### config.mk
export PLATFORM = asap7
export DESIGN_NAME = clk_div_multi
export DESIGN_NICKNAME = d
export VERILOG_FILES = /design/src/rtl/clk_div_multi.sv
export SDC_FILE = /design/constraint.sdc
export NUM_CORES = 1
export LEC_CHECK = 0
export BUFFER_PORTS_ARGS = -buffer_cell BUFx2_ASAP7_75t_R
export CAP_MARGIN = 5
export CORE_MARGIN = 1
export CORE_UTILIZATION = 66
export CORNER = TC
export DETAILED_ROUTE_END_ITERATION = 10
export PLACE_DENSITY = 0.84
export RECOVER_POWER = 25
export SLEW_MARGIN = 20
export SYNTH_ARGS = -nofsm -noshare
export SYNTH_HDL_FRONTEND = slang
export SYNTH_SLANG_ARGS = --single-unit
### constraint.sdc
# times in ps, capacitances in fF
create_clock -name clk -period 1827 [get_ports clk]
set_input_delay 274.05 -clock clk [delete_from_list [all_inputs] [get_ports clk]]
set_output_delay 274.05 -clock clk [all_outputs]
set_load 2 [all_outputs]
### src/rtl/clk_div_multi.sv
// ----------------------------------------------------------------------------
// clk_div_multi
//
// Multi-channel programmable clock divider. Each channel produces a divided
// square wave and a one-cycle tick strobe per period. Both are intended as
// clock enables and timer strobes, not as routed clocks. Each channel can run
// in periodic mode or in one-shot mode. A global sync strobe restarts all
// channels in phase.
//
// Parameters:
//   CHANNELS     number of independent channels (1..16)
//   WIDTH        counter / divisor width in bits
//   DEFAULT_DIV  divisor loaded into every channel at reset
//
// Ports:
//   clk        system clock
//   rst        synchronous reset, active-high
//   en         per-channel count enable (level)
//   load       single-cycle strobe: write load_div/load_mode into load_ch
//   load_ch    target channel for load (out-of-range loads are ignored)
//   load_div   new divisor (0 behaves as 1)
//   load_mode  0 = periodic, 1 = one-shot
//   sync       single-cycle strobe: restart every channel at cnt = 0
//   div_out    divided square outputs, registered
//   tick       one-cycle strobe per period, registered
//   armed      channel may count (one-shot not yet expired)
// ----------------------------------------------------------------------------
module clk_div_multi #(
    parameter  int CHANNELS    = 4,
    parameter  int WIDTH       = 28,
    parameter  int DEFAULT_DIV = 2,
    localparam int CH_W        = (CHANNELS > 1) ? $clog2(CHANNELS) : 1
) (
    input  logic                clk,
    input  logic                rst,
    input  logic [CHANNELS-1:0] en,
    input  logic                load,
    input  logic [CH_W-1:0]     load_ch,
    input  logic [WIDTH-1:0]    load_div,
    input  logic                load_mode,
    input  logic                sync,
    output logic [CHANNELS-1:0] div_out,
    output logic [CHANNELS-1:0] tick,
    output logic [CHANNELS-1:0] armed
);

    logic [WIDTH-1:0]    cnt_q [CHANNELS];
    logic [WIDTH-1:0]    cnt_d [CHANNELS];
    logic [WIDTH-1:0]    div_q [CHANNELS];
    logic [WIDTH-1:0]    div_d [CHANNELS];
    logic [WIDTH-1:0]    div_eff [CHANNELS];
    logic [CHANNELS-1:0] mode_q,    mode_d;
    logic [CHANNELS-1:0] armed_q,   armed_d;
    logic [CHANNELS-1:0] div_out_q, div_out_d;
    logic [CHANNELS-1:0] tick_q,    tick_d;
    logic                load_hit;
    logic                load_out_init;

    // A stored divisor of 0 behaves as 1.
    always_comb begin
        for (int i = 0; i < CHANNELS; i++) begin
            div_eff[i] = (div_q[i] == '0) ? WIDTH'(1) : div_q[i];
        end
    end

    assign load_hit = load && (int'(load_ch) < CHANNELS);

    // Output level at cnt = 0 for the incoming divisor: high only when D == 1,
    // which holds for load_div of 0 or 1.
    assign load_out_init = (load_div <= WIDTH'(1));

    always_comb begin
        // NOTE: every next-state signal gets a hold/default value before any
        // branch, so no path leaves one unassigned and no latch is inferred.
        for (int i = 0; i < CHANNELS; i++) begin
            cnt_d[i]     = cnt_q[i];
            div_d[i]     = div_q[i];
            mode_d[i]    = mode_q[i];
            armed_d[i]   = armed_q[i];
            div_out_d[i] = div_out_q[i];
            tick_d[i]    = 1'b0;

            if (en[i] && armed_q[i]) begin
                if (cnt_q[i] == div_eff[i] - WIDTH'(1)) begin
                    cnt_d[i]  = '0;
                    tick_d[i] = 1'b1;
                    // One-shot channels disarm on the wrap that raises tick.
                    if (mode_q[i]) begin
                        armed_d[i] = 1'b0;
                    end
                end else begin
                    cnt_d[i] = cnt_q[i] + WIDTH'(1);
                end
                div_out_d[i] = (cnt_d[i] >= (div_eff[i] >> 1));
            end

            // sync overrides a coincident wrap: no tick, and a one-shot
            // channel that would have expired this cycle stays armed.
            if (sync) begin
                cnt_d[i]     = '0;
                tick_d[i]    = 1'b0;
                armed_d[i]   = armed_q[i];
                div_out_d[i] = ((div_eff[i] >> 1) == '0);
            end

            // load is applied last so it also wins over sync for its channel.
            if (load_hit && (int'(load_ch) == i)) begin
                div_d[i]     = load_div;
                mode_d[i]    = load_mode;
                cnt_d[i]     = '0;
                armed_d[i]   = 1'b1;
                tick_d[i]    = 1'b0;
                div_out_d[i] = load_out_init;
            end
        end
    end

    // NOTE: state registers use non-blocking assignments so every flop
    // samples the pre-edge value of every other flop.
    always_ff @(posedge clk) begin
        if (rst) begin
            // NOTE: the per-channel arrays are small register files, not RAM,
            // so they are reset explicitly along with the scalar flops.
            for (int i = 0; i < CHANNELS; i++) begin
                cnt_q[i] <= '0;
                div_q[i] <= WIDTH'(DEFAULT_DIV);
            end
            mode_q    <= '0;
            armed_q   <= '1;
            div_out_q <= '0;
            tick_q    <= '0;
        end else begin
            for (int i = 0; i < CHANNELS; i++) begin
                cnt_q[i] <= cnt_d[i];
                div_q[i] <= div_d[i];
            end
            mode_q    <= mode_d;
            armed_q   <= armed_d;
            div_out_q <= div_out_d;
            tick_q    <= tick_d;
        end
    end

    assign div_out = div_out_q;
    assign tick    = tick_q;
    assign armed   = armed_q;

endmodule

# Word level (Yosys, flattened, before mapping)

Memory sizes are Yosys's and may differ from the RTL's.
Index checks and enable logic that the tools add are counted.

Add/sub/neg operators: 8
Eq/ne operators: 7
Multiplexer cells: 55
Reduce and logical (&&, ||, !) cells: 33
Bitwise gates (word level): 13
$lt $le $gt $ge: 5

Operators with widths:

| operator                                                         | number |
|---|---|
| two-way mux 28 bit                                               | 36 |
| zero test 28 bit                                                 | 8 |
| adder 28 x 1 -> 28 bit (second input constant)                   | 4 |
| == test 28 bit                                                   | 4 |
| >= comparator 28 x 27 -> 1 bit                                   | 4 |
| subtractor 28 x 1 -> 28 bit (second input constant)              | 4 |
| less-or-equal comparator 28 x 1 -> 1 bit (second input constant) | 1 |
| two-way mux 1 bit                                                | 19 |
| AND reduction 4 bit                                              | 4 |
| OR reduction 4 bit                                               | 4 |
| nonzero test 3 bit                                               | 4 |
| logical AND 1 bit                                                | 8 |
| bitwise OR 1 bit                                                 | 8 |
| OR reduction 2 bit                                               | 4 |
| NOT 1 bit                                                        | 5 |
| == test 2 bit (second input constant)                            | 2 |
| == test 2 x 1 -> 1 bit (second input constant)                   | 1 |
| zero test 2 bit                                                  | 1 |

RAM bits: 224
Flip-flop bits (word level): 16
Memories kept: 2
Input port bits: 39
Output and inout port bits: 12
Word-level logic and storage cells: 139

Memories:

| memory | words | bits a word | read ports | clocked after Yosys merged registers in | wr ports | RTL line | text |
|---|---|---|---|---|---|---|---|
| cnt_q  | 4     | 28          | 4          | 0                                       | 4        | 47       | `logic [WIDTH-1:0] cnt_q [CHANNELS];` |
| div_q  | 4     | 28          | 4          | 0                                       | 4        | 49       | `logic [WIDTH-1:0] div_q [CHANNELS];` |

# Depth between registers and ports, before layout

Gate-level depths: netlist of run 1.

Depth in word-level cells: 10
Mapped depth: 19
Gate-level depth less buffers: 14

# Least setup slack after synthesis of run 1

No wires, ideal clock.

Path kind: register to register
From: mem div_q[3][1]
To: reg div_out_q[3], in the netlist div_out[3]
Arrival time: 613.2 ps
Buffers on the path: 2
Stages on the path, launching flop included: 16
Period minus slack after synthesis: 633.4 ps
Path slack: 1193.6 ps
Library setup time: 20.1 ps
Data required time: 1806.9 ps
Path through: DFFHQNx1 AND3x1 BUFx2 AND4x1 BUFx2 AO21x1 XNOR2x2 OR4x1 OR4x1 OR4x1 OA211x2 XOR2x2 AND5x1 AND4x1 OA21x2 OA211x2

RTL lines:

| element              | RTL line | text |
|---|---|---|
| start, declared      | 49       |  |
| end signal, assigned | 139      | `div_out_q <= div_out_d;` |
| end, declared        | 54       | `logic [CHANNELS-1:0] div_out_q, div_out_d;` |

==> impl_metrics.csv, run 1 <==
group,metric,value,unit
finish,final_cell_mix,"DFFHQNx1 (240), OA211x2 (239), AO21x1 (222)",
detailed_routing,detail-route-antenna-nets,0,
worst_setup_path,r2r_end,"div_out[1]",
power,pwr_density_cell,1300,nW/um^2
synthesis,synthTopCellsByArea,"DFFHQNx1 (21%), OA211x2 (8.4%), XNOR2x2 (7.2%)",
floorplanning,initial_core_util,0.673,
synthesis,synth_cells,2846,
finish,multiInputGateArea,237,sq um
worst_setup_path,r2r-start,"div_q[1][5]",
worst_setup_path,crit_start,"div_q[1][5]",
min_path,min_from,"armed[1]",
clock_network,clk_pin_slew_worst_paths,16,ps
sta,hold_viol,0,
clock_network,cts_setup_buffers,0,
placement,hpwl,5.75,mm
detailed_routing,via_count,27100,
detailed_routing,first_pass_iters,7,
worst_setup_path,crit_path_end_kind,"register",
synthesis,ys.warnings.count,1,
worst_setup_path,critPathLaunchType,"register",
status,status,"complete, no violations",
synthesis,synth_flop_cell,"DFFHQNx1",
synthesis,yosys.area.top_type,"DFFHQNx1",
finish,final_common_cell,"DFFHQNx1",
worst_setup_path,critPathRequiredTime,1909,ps
floorplanning,fp.dieH,24.5,um
clock_network,clock-sinks,240,
sta,rsz0062_at_grt,"no",
clock_network,cts.repair.resized,0,
synthesis,ys_types,47,
clock_network,cts_made_buffers,16,
sta,slew_headroom,0.00271,
floorplanning,core,496,sq um
placement,io_buffers,50,
clock_network,cts_hold_buf,0,
detailed_routing,dr_wl_m4,1.19,mm
detailed_routing,drcViolationCount,0,
finish,fill_cells,2575,
sta,clock_skew,9.22,ps
sta,timing.hold.ws,72.5,ps
synthesis,yosysTopAreaCellShare,0.210,
finish,seqCellArea,70.0,sq um
min_path,hold_class,"reg -> reg",
clock_network,cts-root-buf,"BUFx8",
synthesis,ys_ff_latch,240,
placement,place.gp.congestion,0.699,
detailed_routing,wl_m3,4.03,mm
floorplanning,num_rows,82,
synthesis,ys_seq_area_frac,0.210,
synthesis,synthArstFlopShare,0,
clock_network,cts_max_level,1,
sta,period_minus_slack,821,ps
global_route,grt_usage,0.159,
global_route,grt_pass1_vias,23700,
power,leakagePower,328,nW
global_route,grt_max_degree,69,
worst_setup_path,rrSetupSlack,1006,ps
clock_network,clockBufferDepth,3,
power,peakVddDrop,0.729,mV
global_route,grt_overflow,0,
synthesis,postSynthAreaPerCell,0.117,sq um
sta,drv_slew,0,
synthesis,synth_nets,2885,
floorplanning,io_pins,51,
finish,area_delta_synth_final,-0.568,%
worst_setup_path,worst-endpoint-arrival,902,ps
clock_network,cts_tree,"done",
sta,fin_tns_setup,0,ps
worst_setup_path,critPathKind,"reg -> reg",
sta,fmax,1220,MHz
sta,fin_crit_sh,0.449,
detailed_routing,wl_m2,2.69,mm
floorplanning,die_area,600,sq um
worst_setup_path,worst-path-max-fanout,29,
sta,tightest_slew,319,ps
finish,antenna_cells,0,
detailed_routing,finalWirelength,8.13,mm
detailed_routing,avgRoutedWirePerCell,2.84,um
detailed_routing,drtIter0Drc,605,
sta,finalSetupViolCount,0,
run,cap_violations,0,
floorplanning,chipWidth,24.5,um
finish,nets,2730,
worst_setup_path,rr_worst_depth,14,
finish,drive_above_1_share,0.363,
detailed_routing,vias_per_cell,9.48,
synthesis,syn-cell-area,334,sq um
worst_setup_path,critPathCapture,"div_out[1]",
clock_network,clk_latency,89,ps
global_route,grt_pass1_wl,12.4,mm
==> power breakdown <==
| group | internal [mW] | total [mW] | switching [mW] |
|---|---|---|---|
| Clock | 0.0835 | 0.146 | 0.0627 |
| Sequential | 0.162 | 0.175 | 0.0120 |
| Combinational | 0.0535 | 0.109 | 0.0554 |
==> final cells by class <==
cell class,count,area share
clock buffer,24,0.0213
clock inverter,3,0.00101
inverter,201,0.0265
multi-input combinational,2173,0.713
sequential,240,0.211
tap,164,0.0144
timing repair buffer,59,0.0131
==> flip-flops by register name (all words and copies together) (netlist names) <==
signal	count
tick	4
armed	4
mode_q	4
div_q	112
cnt_q	112
div_out	4
==> worst min-delay path by stage <==
stage | endpoint | slack, ps | depth (start not counted)
global route | armed[1] | 75 | 2
floorplan | armed[1] | 70 | 2
CTS | armed[1] | 72 | 2
global placement | armed[2] | 72 | 2
finish | armed[1] | 72 | 2
detailed placement | armed[1] | 72 | 2
==> synthesized netlist by cell type, types with 3 or more instances <==
master,n
BUFx4f,4
AND5x1,73
OAI22x1,3
AOI211x1,13
BUFx6f,14
OA211x2,239
INVx1,201
NOR3x1,13
AND4x1,88
AND4x2,10
AO211x2,10
NOR2x1,94
OA22x2,7
AO22x1,17
OR5x1,32
AO221x1,13
OA21x2,121
AO32x1,41
XOR2x2,85
AND3x1,189
OR2x2,100
DFFHQNx1,240
AOI22x1,6
OR3x1,93
BUFx5,3
OR4x1,48
BUFx3,13
XNOR2x2,150
OAI21x1,44
AO21x1,222
MAJx2,17
AO31x2,6
AND2x2,137
NAND3x1,39
BUFx2,198
NAND2x1,212
AOI21x1,39
OA31x2,3
==> per-layer routing <==
| metal | up-vias | GRT usage | share of wire |
|---|---|---|---|
| M2 | 14700 | 0.365 | 0.33 |
| M1 | 9979 | - | - |
| M6 | 2 | 0 | 0.00062 |
| M4 | 177 | 0.0421 | 0.15 |
| M7 | - | 0 | 0.00037 |
| M3 | 2313 | 0.336 | 0.50 |
| M5 | 8 | 0.0275 | 0.025 |
==> critical path, stage by stage (launching register included) <==
cell	delay, ps
DFFHQNx1	90
AND4x1	77
AND4x2	70
NAND2x2	36
AO32x1	44
OR5x1	43
OR5x1	47
OR5x1	120
OA211x2	88
OR4x1	38
AND4x1	21
AND3x1	18
OA211x2	37
OR3x1	32
AO222x2	44
==> stage by stage <==
step	area, sq um	instances	power [mW]	worst slack (ps)	util
after CTS	332	2864	0.427	1022	0.669
final	332	2864	0.430	1006	0.669
after floorplan	334	2846	0.275	1194	-
after global placement	325	2837	0.285	1031	0.654
after detailed placement	325	2837	0.286	1029	0.654
after global routing	332	2864	0.437	998	0.669
==> logic make-up after synthesis <==
kind of cell    share of synthesized area
simple gates                        0.325
compound gates                      0.264
buf+inv                            0.0816
flops                               0.210
xor+xnor                            0.113
fa+ha+maj                         0.00668
Power figures use the tool's default switching activity.
==> run 2, diff against run 1 <==
--- a/config.mk
+++ b/config.mk
@@ -5,13 +5,14 @@
 export SDC_FILE = /design/constraint.sdc
 export NUM_CORES = 1
 export LEC_CHECK = 0
+export ABC_AREA = 1
 export BUFFER_PORTS_ARGS = -buffer_cell BUFx2_ASAP7_75t_R
 export CAP_MARGIN = 5
 export CORE_MARGIN = 1
-export CORE_UTILIZATION = 66
+export CORE_UTILIZATION = 58
 export CORNER = TC
 export DETAILED_ROUTE_END_ITERATION = 10
-export PLACE_DENSITY = 0.84
+export PLACE_DENSITY = 0.78
 export RECOVER_POWER = 25
 export SLEW_MARGIN = 20
 export SYNTH_ARGS = -nofsm -noshare
==> constraint.sdc (replaced) <==
# times in ps, capacitances in fF
create_clock -name clk -period 710 [get_ports clk]
set_input_delay 106.5 -clock clk [delete_from_list [all_inputs] [get_ports clk]]
set_output_delay 106.5 -clock clk [all_outputs]
set_load 2 [all_outputs]
==> impl_metrics.csv, run 2 <==
group,metric,value,unit
clock_network,cts_max_level,1,
sta,fin_tns_setup,0,ps
finish,fill_cells,3021,
global_route,grt_overflow,0,
synthesis,postSynthAreaPerCell,0.117,sq um
worst_setup_path,critPathLaunchType,"register",
clock_network,cts_hold_buf,0,
finish,final_common_cell,"INVx1",
finish,multiInputGateArea,246,sq um
clock_network,clk_pin_slew_worst_paths,19,ps
sta,rsz0062_at_grt,"no",
worst_setup_path,crit_start,"div_q[0][9]",
finish,largestRegisters,"cnt_q x112, div_q x112",
finish,drive_above_1_share,0.320,
synthesis,synth_flop_cell,"DFFHQNx1",
floorplanning,initial_core_util,0.587,
sta,fin_crit_sh,0.953,
synthesis,synthTopCellsByCount,"INVx1 (371), NOR2x1 (348), NAND2x1 (325)",
finish,final_cell_mix,"INVx1 (370), NOR2x1 (348), NAND2x1 (325)",
synthesis,synth_cells,2923,
min_path,min_from,"load_mode",
sta,hold_viol,0,
floorplanning,io_pins,51,
sta,period_minus_slack,677,ps
finish,fin_cells,3108,
synthesis,synthArstFlopShare,0,
worst_setup_path,r2r-start,"div_q[0][9]",
detailed_routing,drcViolationCount,0,
sta,tightest_slew,231,ps
worst_setup_path,worst-path-max-fanout,12,
floorplanning,fp.dieH,26.3,um
floorplanning,num_rows,89,
placement,dp_cells,3074,
power,power,1.23,mW
floorplanning,die_area,691,sq um
sta,drv_slew,0,
synthesis,ys.warnings.count,1,
detailed_routing,vias_per_cell,8.09,
clock_network,clk_latency,89,ps
worst_setup_path,rrSetupSlack,33,ps
synthesis,ys_types,41,
synthesis,yosys.area.top_type,"DFFHQNx1",
clock_network,clockBufferDepth,3,
global_route,grt_usage,0.139,
detailed_routing,via_count,25100,
sta,timing.hold.ws,47.0,ps
finish,seqCellArea,70.0,sq um
synthesis,synth.most_common_cell,"INVx1",
power,leakagePower,325,nW
run,cap_violations,0,
clock_network,cts_setup_buffers,0,
global_route,grt_pass1_vias,23200,
detailed_routing,detail-route-antenna-nets,0,
sta,fmax,1480,MHz
finish,nets,2959,
placement,place.gp.congestion,0.632,
clock_network,cts_tree,"done",
sta,clock_skew,9.45,ps
placement,placed_area,344,sq um
finish,antenna_cells,0,
synthesis,synth_nets,2962,
synthesis,ys_seq_area_frac,0.205,
global_route,grt_max_degree,63,
finish,finalInstanceArea,352,sq um
clock_network,cts.repair.resized,0,
clock_network,clock-sinks,240,
placement,io_buffers,50,
synthesis,yosysTopAreaCellShare,0.205,
status,status,"complete, no violations",
worst_setup_path,worst-endpoint-arrival,749,ps
worst_setup_path,crit_path_end_kind,"register",
min_path,hold_class,"in -> reg",
synthesis,synthTopCellsByArea,"DFFHQNx1 (20%), XOR2x2 (15%), NOR2x1 (8.9%)",
clock_network,cts_made_buffers,16,
detailed_routing,finalWirelength,8.24,mm
sta,slew_headroom,0.278,
power,pwr_density_cell,3490,nW/um^2
floorplanning,chipWidth,26.3,um
sta,finalSetupViolCount,0,
detailed_routing,drtIter0Drc,441,
power,peakVddDrop,1.64,mV
placement,hpwl,6.31,mm
global_route,grt_pass1_wl,12.4,mm
finish,area_delta_synth_final,2.80,%
floorplanning,core,583,sq um
clock_network,cts-root-buf,"BUFx8",
worst_setup_path,critPathRequiredTime,782,ps
synthesis,syn-cell-area,342,sq um
worst_setup_path,critPathKind,"reg -> reg",
synthesis,ys_ff_latch,240,
detailed_routing,first_pass_iters,4,
detailed_routing,avgRoutedWirePerCell,2.65,um
==> run 2: changes by cell type after synthesis, sizes merged, moves of 123 or more <==
| cell | previous run | this run |
|---|---|---|
| INV | 201 | 381 |
| OAI21 | 44 | 176 |
| OA211 | 239 | 58 |
| NOR2 | 94 | 357 |
| BUF | 232 | 109 |
| XOR2 | 85 | 312 |
| NAND2 | 213 | 344 |
| AND3 | 190 | 64 |
==> run 2: worst paths after layout <==
kind / depth (start not counted) / end
max: 22 / div_out[0]
min: 2 / mode_q[0]
max reg2reg: 22 / div_out[0]
min reg2reg: 1 / armed[0]
==> run 2: power by group <==
group / switching [mW] / total [mW] / internal (mW) / leakage, nW
combinational: 0.252 / 0.438 / 0.186 / 262
sequential: 0.0253 / 0.447 / 0.422 / 53.3
clock: 0.164 / 0.343 / 0.178 / 9.93
==> run 2: kinds of logic after synthesis <==
| logic type | after synthesis | share of synthesized area |
|---|---|---|
| and+or+nand+nor | 1059 | 0.304 |
| AOI/OAI and AO/OA | 759 | 0.240 |
| buffers and inverters | 490 | 0.0765 |
| xor gates and xnor gates | 368 | 0.173 |
| DFF | 240 | 0.205 |
| adders and majority gates | 7 | 0.00269 |
==> run 2: per-stage QoR <==
step                      setup WS (ps)  utilization
after floorplan                     122            -
after global placement             39.7        0.591
after detailed placement           37.6        0.591
after CTS                          40.6        0.602
after global routing               11.5        0.604
final                              33.2        0.604
==> run 2: worst max-delay path: stages, from the launching register on <==
cell	delay, ps
DFFHQNx1	78
NAND2x2	36
NOR2x2	22
NAND2x2	19
NOR2x1	16
AOI21x1	22
BUFx3	46
NAND3x1	29
NOR2x1	29
XNOR2x2	41
NAND2x1	19
NOR3x2	21
NAND3x2	43
NOR2x2	48
NOR2x1	37
XOR2x2	35
NOR2x1	17
NAND2x1	14
NOR3x1	16
OAI21x1	14
AOI21x1	15
OAI21x1	14
AOI21x1	13
==> run 2: per-layer routing <==
metal | GRT usage | routed length (um) | vias up
M7 | 0 | 0 | -
M6 | 0 | 0 | 0
M5 | 0.0197 | 153 | 0
M4 | 0.0301 | 1020 | 155
M3 | 0.309 | 4290 | 1712
M2 | 0.311 | 2780 | 13800
M1 | - | - | 9457
==> run 2: area by class of cell <==
cell class / instances / share of cell area
clock buffer: 20 / 0.0164
clock inverter: 8 / 0.00211
inverter: 381 / 0.0480
multi-input combinational: 2193 / 0.699
sequential: 240 / 0.199
tap: 178 / 0.0148
timing repair buffer: 88 / 0.0204
==> run 3, diff against run 2 <==
--- a/config.mk
+++ b/config.mk
@@ -9,10 +9,10 @@
 export BUFFER_PORTS_ARGS = -buffer_cell BUFx2_ASAP7_75t_R
 export CAP_MARGIN = 5
 export CORE_MARGIN = 1
-export CORE_UTILIZATION = 58
+export CORE_UTILIZATION = 66
 export CORNER = TC
 export DETAILED_ROUTE_END_ITERATION = 10
-export PLACE_DENSITY = 0.78
+export PLACE_DENSITY = 0.84
 export RECOVER_POWER = 25
 export SLEW_MARGIN = 20
 export SYNTH_ARGS = -nofsm -noshare
==> constraint.sdc (replaced) <==
# times in ps, capacitances in fF
create_clock -name clk -period 880 [get_ports clk]
set_input_delay 132 -clock clk [delete_from_list [all_inputs] [get_ports clk]]
set_output_delay 132 -clock clk [all_outputs]
set_load 2 [all_outputs]
==> impl_metrics.csv, run 3 (synthesis gave the netlist of run 2 again) <==
group,metric,value,unit
sta,setup_slack,155,ps
sta,rsz0062_at_grt,"no",
placement,io_buffers,50,
clock_network,cts.repair.resized,0,
power,seqPwrFrac,0.371,
detailed_routing,drtIter0Drc,365,
sta,hold_viol,0,
clock_network,cts_tree,"done",
floorplanning,num_rows,84,
power,clock_power_share,0.271,
power,pwr_density_cell,2790,nW/um^2
detailed_routing,via_count,24900,
finish,fin_cells,3076,
sta,drv_slew,42,
clock_network,cts_hold_buf,0,
detailed_routing,dr_wl_m4,968,um
detailed_routing,detail-route-antenna-nets,0,
clock_network,cts_setup_buffers,0,
power,p_comb_frac,0.357,
clock_network,cts-root-buf,"BUFx8",
finish,final_common_cell,"INVx1",
floorplanning,chipWidth,24.8,um
floorplanning,initial_core_util,0.663,
clock_network,clk_latency,90,ps
detailed_routing,wl_m3,4.08,mm
detailed_routing,wl_m2,2.72,mm
placement,dp_cells,3047,
status,failed_checks,"max-slew violations",
finish,area_delta_synth_final,2.18,%
clock_network,cts_max_level,1,
sta,finalSetupViolCount,0,
power,peakVddDrop,1.59,mV
finish,largestRegisters,"cnt_q x112, div_q x112",
placement,hpwl,6.11,mm
global_route,grt_max_degree,75,
power,internal_power,626,uW
finish,final_cell_mix,"INVx1 (371), NOR2x1 (348), NAND2x1 (325)",
worst_setup_path,worst-path-max-fanout,14,
finish,antenna_cells,0,
sta,period_minus_slack,725,ps
detailed_routing,drcViolationCount,0,
detailed_routing,finalWirelength,7.95,mm
clock_network,clk_pin_slew_worst_paths,23,ps
power,p_sw_frac,0.358,
sta,clock_skew,11.0,ps
floorplanning,die_area,613,sq um
worst_setup_path,worst-endpoint-arrival,802,ps
floorplanning,io_pins,51,
detailed_routing,avgRoutedWirePerCell,2.58,um
floorplanning,fp.dieH,24.8,um
worst_setup_path,critPathKind,"reg -> reg",
power,leakagePower,321,nW
power,switchingPower,350,uW
detailed_routing,first_pass_iters,4,
clock_network,clock-sinks,240,
min_path,hold_class,"reg -> reg",
worst_setup_path,crit_path_end_kind,"register",
sta,slew_headroom,-0.0183,
floorplanning,core,516,sq um
finish,postLayoutCoreUtil,0.678,
global_route,grt_pass1_wl,12.1,mm
global_route,grt_pass1_vias,22900,
placement,place_ws,151,ps
worst_setup_path,critPathRequiredTime,958,ps
global_route,grt_usage,0.153,
sta,tightest_slew,326,ps
detailed_routing,vias_per_cell,8.10,
finish,drive_above_1_share,0.315,
sta,fin_crit_sh,0.824,
sta,fmax,1380,MHz
global_route,grt_overflow,0,
finish,nets,2939,
run,cap_violations,0,
worst_setup_path,critPathLaunchType,"register",
status,status,"complete, but fails checks",
placement,place.gp.congestion,0.645,
sta,fin_tns_setup,0,ps
clock_network,cts_made_buffers,16,
clock_network,clockBufferDepth,3,
-- run 3: changes by cell type in the layout (fill, tap and decap cells not counted), sizes merged --
cell | before | now
CKINVDC | 0 | 2
BUF | 108 | 90
INV | 389 | 383
-- run 3: per-layer routing --
layer / part of all wire / global-route usage
M7: 0 / 0
M6: 0 / 0
M5: 0.023 / 0.0219
M4: 0.12 / 0.0287
M3: 0.51 / 0.336
M2: 0.34 / 0.350
-- run 3: power by group through the flow --
stage	logic, mW	registers [mW]	clock network, mW
floorplan	0.315	0.366	0
global placement	0.340	0.373	0
detailed placement	0.344	0.373	0
CTS	0.346	0.363	0.264
global route	0.362	0.363	0.274
finish	0.349	0.363	0.265
-- run 3: layout make-up --
type | instances | area, sq um
Tap cell | 168 | 4.90
Inverter | 381 | 16.8
Sequential cell | 240 | 70.0
Clock buffer | 22 | 5.69
Clock inverter | 4 | 0.904
Fill cell | 2645 | 166
Timing Repair Buffer | 68 | 5.28
Multi-Input combinational cell | 2193 | 246
-- run 3: critical path: stages, from the launching register on --
cell      delay (ps)
DFFHQNx1          68
NAND2x1           37
NOR2x1            25
AND2x4            32
INVx2             11
NOR2x1            12
AOI21x1           56
BUFx6f            41
AOI21x1           17
INVx1             23
NAND2x1           13
XOR2x2            35
NOR2x1            11
NAND2x1           13
NOR2x1            13
NAND2x1           84
NOR2x1            51
NOR2x1            26
INVx1             21
OAI21x1           16
NOR2x1            16
NAND2x1           16
OAI21x1           12
AOI21x1           15
AOI21x1           13
OAI21x1           18
AOI21x1           11
-- run 3: worst paths after layout --
path / start / end / slack, ps / cells past startpoint
worst min-delay path: armed[0] / armed[0] / 53 / 1
worst min register to register: armed[0] / armed[0] / 53 / 1
worst max-delay path: div_q[2][5] / div_out[2] / 155 / 26
worst max register to register: div_q[2][5] / div_out[2] / 155 / 26
-- run 3: stage by stage --
| step | hold WS, ps | total power, mW | instance area [sq um] |
|---|---|---|---|
| 5_1_grt | 53.9 | 0.999 | 349 |
| 3_3_place_gp | 52.3 | 0.713 | 342 |
| 3_5_place_dp | 52.7 | 0.718 | 343 |
| 4_1_cts | 52.7 | 0.973 | 349 |
| 6_report | 52.9 | 0.977 | 349 |
| 2_1_floorplan | 50.4 | 0.681 | 342 |
